$ cat src/rtl/join2_pkg.sv
// Shared types and constants for the join2_sync block and its input FIFOs.
package join2_pkg;

  // Output register occupancy.
  typedef enum logic {
    OUT_EMPTY = 1'b0,
    OUT_FULL  = 1'b1
  } out_state_t;

  // Per-channel buffering: one channel may run this many tokens ahead.
  localparam int FIFO_DEPTH = 2;

  // Width needed to hold an occupancy of 0..FIFO_DEPTH.
  localparam int FIFO_CNT_W = $clog2(FIFO_DEPTH + 1);

  // Occupancy value at which a FIFO stops accepting.
  localparam logic [FIFO_CNT_W-1:0] FIFO_FULL = FIFO_CNT_W'(FIFO_DEPTH);

endpackage

$ cat src/rtl/join2_sync_fifo.sv
// tok_fifo2: two-entry register FIFO holding tokens for one join input channel.
// Ready is registered from the next occupancy so it never depends on valid.
module tok_fifo2
  import join2_pkg::*;
#(
  parameter int WIDTH = 8
) (
  input  logic                  clk,
  input  logic                  reset,
  input  logic                  i_push,
  input  logic [WIDTH-1:0]      i_push_data,
  input  logic                  i_pop,
  output logic [FIFO_CNT_W-1:0] o_count,
  output logic [WIDTH-1:0]      o_head,
  output logic                  o_ready
);

  logic [WIDTH-1:0]      r_mem [FIFO_DEPTH];
  logic                  r_wr_ptr;
  logic                  r_rd_ptr;
  logic [FIFO_CNT_W-1:0] r_count;
  logic                  r_ready;
  logic [FIFO_CNT_W-1:0] w_count_nxt;

  // Next occupancy: a simultaneous push and pop leaves the count unchanged.
  always_comb begin
    // NOTE: every always_comb output gets a default first so no latch is inferred.
    w_count_nxt = r_count;
    case ({i_push, i_pop})
      2'b10:   w_count_nxt = r_count + FIFO_CNT_W'(1);
      2'b01:   w_count_nxt = r_count - FIFO_CNT_W'(1);
      default: w_count_nxt = r_count;
    endcase
  end

  // Pointer, occupancy and ready registers; all cleared by reset.
  always_ff @(posedge clk) begin
    // NOTE: sequential state uses non-blocking assignments so every flop samples pre-edge values.
    if (reset) begin
      r_wr_ptr <= 1'b0;
      r_rd_ptr <= 1'b0;
      r_count  <= '0;
      r_ready  <= 1'b0;
    end else begin
      if (i_push) r_wr_ptr <= ~r_wr_ptr;
      if (i_pop)  r_rd_ptr <= ~r_rd_ptr;
      r_count <= w_count_nxt;
      r_ready <= (w_count_nxt < FIFO_FULL);
    end
  end

  // Storage write port.
  always_ff @(posedge clk) begin
    // NOTE: the storage array is not reset; occupancy alone decides which entries are meaningful.
    if (i_push) r_mem[r_wr_ptr] <= i_push_data;
  end

  assign o_count = r_count;
  assign o_head  = r_mem[r_rd_ptr];
  assign o_ready = r_ready;

endmodule

$ cat src/rtl/join2_sync.sv
// join2_sync: joins one token from each of two valid/ready channels into a single
// output token {in1, in0} and flags whether the two payloads differed.
module join2_sync
  import join2_pkg::*;
#(
  parameter int WIDTH = 8,
  parameter int CNT_W = 16
) (
  input  logic                 clk,
  input  logic                 reset,
  input  logic                 in0_valid,
  output logic                 in0_ready,
  input  logic [WIDTH-1:0]     in0_data,
  input  logic                 in1_valid,
  output logic                 in1_ready,
  input  logic [WIDTH-1:0]     in1_data,
  output logic                 out_valid,
  input  logic                 out_ready,
  output logic [2*WIDTH-1:0]   out_data,
  output logic                 out_mismatch,
  output logic [CNT_W-1:0]     join_count,
  output logic [CNT_W-1:0]     mismatch_count
);

  out_state_t            r_state;
  out_state_t            w_state_nxt;
  logic [2*WIDTH-1:0]    r_data;
  logic                  r_mismatch;
  logic [CNT_W-1:0]      r_join_count;
  logic [CNT_W-1:0]      r_mismatch_count;

  logic                  w_push0, w_push1;
  logic [FIFO_CNT_W-1:0] w_count0, w_count1;
  logic [WIDTH-1:0]      w_head0, w_head1;
  logic                  w_ready0, w_ready1;
  logic                  w_fire;
  logic                  w_deliver;

  assign w_push0   = in0_valid && w_ready0;
  assign w_push1   = in1_valid && w_ready1;
  assign w_deliver = (r_state == OUT_FULL) && out_ready;
  assign w_fire    = (w_count0 != '0) && (w_count1 != '0) &&
                     ((r_state == OUT_EMPTY) || out_ready);

  tok_fifo2 #(.WIDTH(WIDTH)) u_fifo0 (
    .clk         (clk),
    .reset       (reset),
    .i_push      (w_push0),
    .i_push_data (in0_data),
    .i_pop       (w_fire),
    .o_count     (w_count0),
    .o_head      (w_head0),
    .o_ready     (w_ready0)
  );

  tok_fifo2 #(.WIDTH(WIDTH)) u_fifo1 (
    .clk         (clk),
    .reset       (reset),
    .i_push      (w_push1),
    .i_push_data (in1_data),
    .i_pop       (w_fire),
    .o_count     (w_count1),
    .o_head      (w_head1),
    .o_ready     (w_ready1)
  );

  // Output register next state: a join refills it, a delivery without a join drains it.
  always_comb begin
    w_state_nxt = r_state;
    case (r_state)
      OUT_EMPTY: if (w_fire) w_state_nxt = OUT_FULL;
      OUT_FULL: begin
        if (w_fire)         w_state_nxt = OUT_FULL;
        else if (out_ready) w_state_nxt = OUT_EMPTY;
      end
      default:              w_state_nxt = OUT_EMPTY;
    endcase
  end

  // Output state register.
  always_ff @(posedge clk) begin
    if (reset) r_state <= OUT_EMPTY;
    else       r_state <= w_state_nxt;
  end

  // Joined payload and mismatch flag; held until the next join replaces them.
  always_ff @(posedge clk) begin
    if (reset) begin
      r_data     <= '0;
      r_mismatch <= 1'b0;
    end else if (w_fire) begin
      r_data     <= {w_head1, w_head0};
      r_mismatch <= (w_head0 != w_head1);
    end
  end

  // Saturating delivery statistics.
  always_ff @(posedge clk) begin
    if (reset) begin
      r_join_count     <= '0;
      r_mismatch_count <= '0;
    end else if (w_deliver) begin
      if (r_join_count != '1)
        r_join_count <= r_join_count + CNT_W'(1);
      if (r_mismatch && (r_mismatch_count != '1))
        r_mismatch_count <= r_mismatch_count + CNT_W'(1);
    end
  end

  assign in0_ready      = w_ready0;
  assign in1_ready      = w_ready1;
  assign out_valid      = (r_state == OUT_FULL);
  assign out_data       = r_data;
  assign out_mismatch   = r_mismatch;
  assign join_count     = r_join_count;
  assign mismatch_count = r_mismatch_count;

endmodule

$ cat config.mk
export PLATFORM = asap7
export DESIGN_NAME = join2_sync
export DESIGN_NICKNAME = d
export VERILOG_FILES = /design/src/rtl/join2_pkg.sv /design/src/rtl/join2_sync_fifo.sv /design/src/rtl/join2_sync.sv
export SDC_FILE = /design/constraint.sdc
export NUM_CORES = 1
export LEC_CHECK = 0
export BUFFER_PORTS_ARGS = -buffer_cell BUFx2_ASAP7_75t_R
export CAP_MARGIN = 30
export CORE_MARGIN = 0.75
export CORE_UTILIZATION = 54
export CORNER = BC
export DETAILED_ROUTE_END_ITERATION = 10
export GPL_TIMING_DRIVEN = 0
export HOLD_SLACK_MARGIN = 12.0
export PLACE_DENSITY = 0.87
export SYNTH_ARGS = -nofsm -noshare
export SYNTH_HDL_FRONTEND = slang
export SYNTH_SLANG_ARGS = --single-unit
$ cat constraint.sdc
# times in ps, capacitances in fF
create_clock -name clk -period 290 [get_ports clk]
set_clock_uncertainty 15 [all_clocks]
set_input_delay 72.5 -clock clk [delete_from_list [all_inputs] [get_ports clk]]
set_output_delay 72.5 -clock clk [all_outputs]
set_load 5 [all_outputs]
==> impl_metrics.toml <==
[run_status]
status = "complete, no violations"

[timing]
finalSetupViolCount = 0
finalSetupTns_ps = 0
finalCriticalPeriod_ps = 232.3
worstMarginPinSlew_ps = 54.57
drv_slew = 0
max_slew_margin_pct = 82.95
grt_setup_unrepaired = "no"
timing.final.crit_share_pct = 80.10
fmax_mhz = 4305
finalHoldViolCount = 0

[placement]
place_inst = 618
hpwl_um = 824.9
routabilityCongestion = 0.5797
port_buffers = 71

[floorplanning]
fp.coreArea_sq_um = 112.0
die_h_um = 12.16
die_area_sq_um = 147.8
start_util_pct = 54.77
die_w_um = 12.16
num_rows = 39
io_pins = 73

[worst_hold_path]
hold_path.class = "primary input to flop"
min-delay-start = "in1_data[3]"
hold_depth = 2
min_to = "u_fifo1.r_mem[0][3]$_DFFE_PP_"

[route]
wl_per_cell_um = 1.718
drc = 0
wirelength_um = 1089
vias_per_cell = 6.574
antenna_left = 0
route.vias.total = 4168
drt_first_pass_iters = 4
first_iter_violations = 102

[synth]
synth_comb_area_leader = "simple AND/OR/NAND/NOR gates"
synth_flop_cell = "DFFHQNx1"
ys_warn_count = 1
synth_compound_area_share_pct = 17.85
syn-num-nets = 490
synth-xor-area-share_pct = 6.369
synth_fa_ha_area_share_pct = 0
seq_area_frac_synth_pct = 44.68
synth_cell_types = 29
syn_inst = 469
yosys.area_share.simple_pct = 24.14
synth.avg_cell_area_sq_um = 0.1308
synth_async_sr_flop_share_pct = 0
ys_ff_latch = 94
synth_area_sq_um = 61.35

[worst_setup_path]
reg2reg_depth = 5
r2r_slack_ps = 64
reg2reg_to = "join_count[11]$_SDFFE_PP0P_"
r2r-start = "join_count[1]$_SDFFE_PP0P_"
cp.required_ps = 203
crit_type = "flop to output port"
end_kind = "output port"
cp-start-kind = "flop"
path_max_fanout = 7
crit_path_start = "mismatch_count[8]$_SDFFE_PP0P_"
arrival_ps = 145

[clock_tree]
root_buffer = "BUFx4"
h-tree-depth = 3
clock_latency_ps = 50
clk_pin_slew_ps = 25
cts_buffers = 9
clock_path_buffers = 2
hold_buffers = 0
cts_setup_buffers = 0
ctsResizeCount = 0
clock-sinks = 94
tritoncts = "done"

[global_routing]
grt_pass1_wl_um = 1825
grtUsageTotal_pct = 9.191
grt_max_degree = 18
grt.overflow.total = 0
grt_pass1_vias = 4087

[pwr]
p_total_mw = 1.855
p_leak_nw = 44.97
ir_worst_vdd_mv = 7.379
power_density_mw_per_mm2 = 26160

[layout]
syn_to_final_growth_pct = 15.56
fin_nets = 572
drive_above_1_share_pct = 36.51
insertedDiodeCount = 0
final_cells = 634

[job]
drv_cap = 0
[worst max-delay path: stages, from the launching register on]
cell and delay [ps]:
DFFHQNx1 54, INVx1 17, BUFx2 23
[Yosys cell counts, types with 2 or more instances]
master	n	area [sq um]
INVx1	62	2.712
AOI21x1	5	0.5832
AND3x1	17	1.487
NAND2x1	24	2.100
XNOR2x2	12	1.925
BUFx3	2	0.1750
OR5x1	5	0.5832
BUFx2	19	1.385
OA211x2	24	2.799
DFFHQNx1	94	27.41
NOR2x1	39	3.412
OR4x2	2	0.2333
AND2x2	35	3.062
OAI21x1	15	1.750
AO21x1	53	4.636
OR3x1	16	1.400
OR4x1	14	1.429
OA21x2	3	0.3062
XNOR2x1	4	0.6998
OR2x2	8	0.6998
XOR2x2	8	1.283
[worst max-delay path by stage]
stage / end / slack (ps) / depth (start not counted)
final: mismatch_count[8] / 58 / 2
after global routing: mismatch_count[8] / 53 / 2
after CTS: mismatch_count[8] / 58 / 2
after detailed placement: out_data[9]$_SDFFE_PP0P_ / 37 / 7
after global placement: out_data[10]$_SDFFE_PP0P_ / 38 / 7
after floorplan: out_data[10]$_SDFFE_PP0P_ / 64 / 6
[stage by stage]
step           setup slack (ps)  utilization [%]  cell area [sq um]  hold WS (ps)
5_1_grt                   53.17            63.30              70.90         16.24
3_3_place_gp              38.14            61.42              68.80         23.01
2_1_floorplan             64.16                -              61.35         22.06
6_report                  57.72            63.30              70.90         19.04
3_5_place_dp              37.34            61.42              68.80         23.67
4_1_cts                   58.29            63.30              70.90         19.32
[kinds of logic after synthesis]
group	after synthesis
AOI/OAI and AO/OA	105
DFF	94
and+or+nand+nor	163
xor gates and xnor gates	24
buffers and inverters	83
[layout make-up]
cell class	count	area (sq um)
well taps	78	2.274
fillers	546	41.12
repair buffers	71	5.176
clock buffers	10	1.035
clock inverters	6	1.064
plain buffers	21	1.560
multi-input cells	292	29.67
flip-flops and latches	94	27.41
inverters	62	2.712
[layout by cell type (no fill, tap or decap), drive strengths merged, types with 2 or more instances in the layout]
master   instances
NAND2           24
OR3             17
CKINVDC          2
AO21            53
OR4             16
AND3            17
XNOR2           16
NOR2            39
OA21             3
OA211           24
OR5              5
BUF            102
INV             66
AOI21            5
XOR2             8
AND2            36
OR2              8
OAI21           15
DFFHQN          94
[registers in the layout, indices dropped and copies added (netlist names), 2 cells and up, named ones only]
register / count
out_data: 16
mismatch_count: 16
u_fifo1.r_mem: 16
u_fifo1.o_count: 2
join_count: 16
u_fifo0.o_count: 2
u_fifo0.r_mem: 16
[where the power goes]
group	internal (mW)	switching (mW)	total, mW
clock network	0.102	0.188	0.290
logic	0.411	0.336	0.746
registers	0.734	0.0846	0.818
[per-layer routing]
| layer | wire length (um) | up-vias | share of wire [%] | global-route usage (%) |
|---|---|---|---|---|
| M5 | 21 | 0 | 1.9 | 1.727 |
| M7 | 0 | - | 0 | 0 |
| M2 | 417 | 2202 | 38 | 20.68 |
| M1 | - | 1700 | - | - |
| M6 | 0 | 0 | 0 | 0 |
| M4 | 108 | 31 | 9.9 | 3.496 |
| M3 | 542 | 235 | 50 | 18.89 |
(Power assumes the default switching activity.)
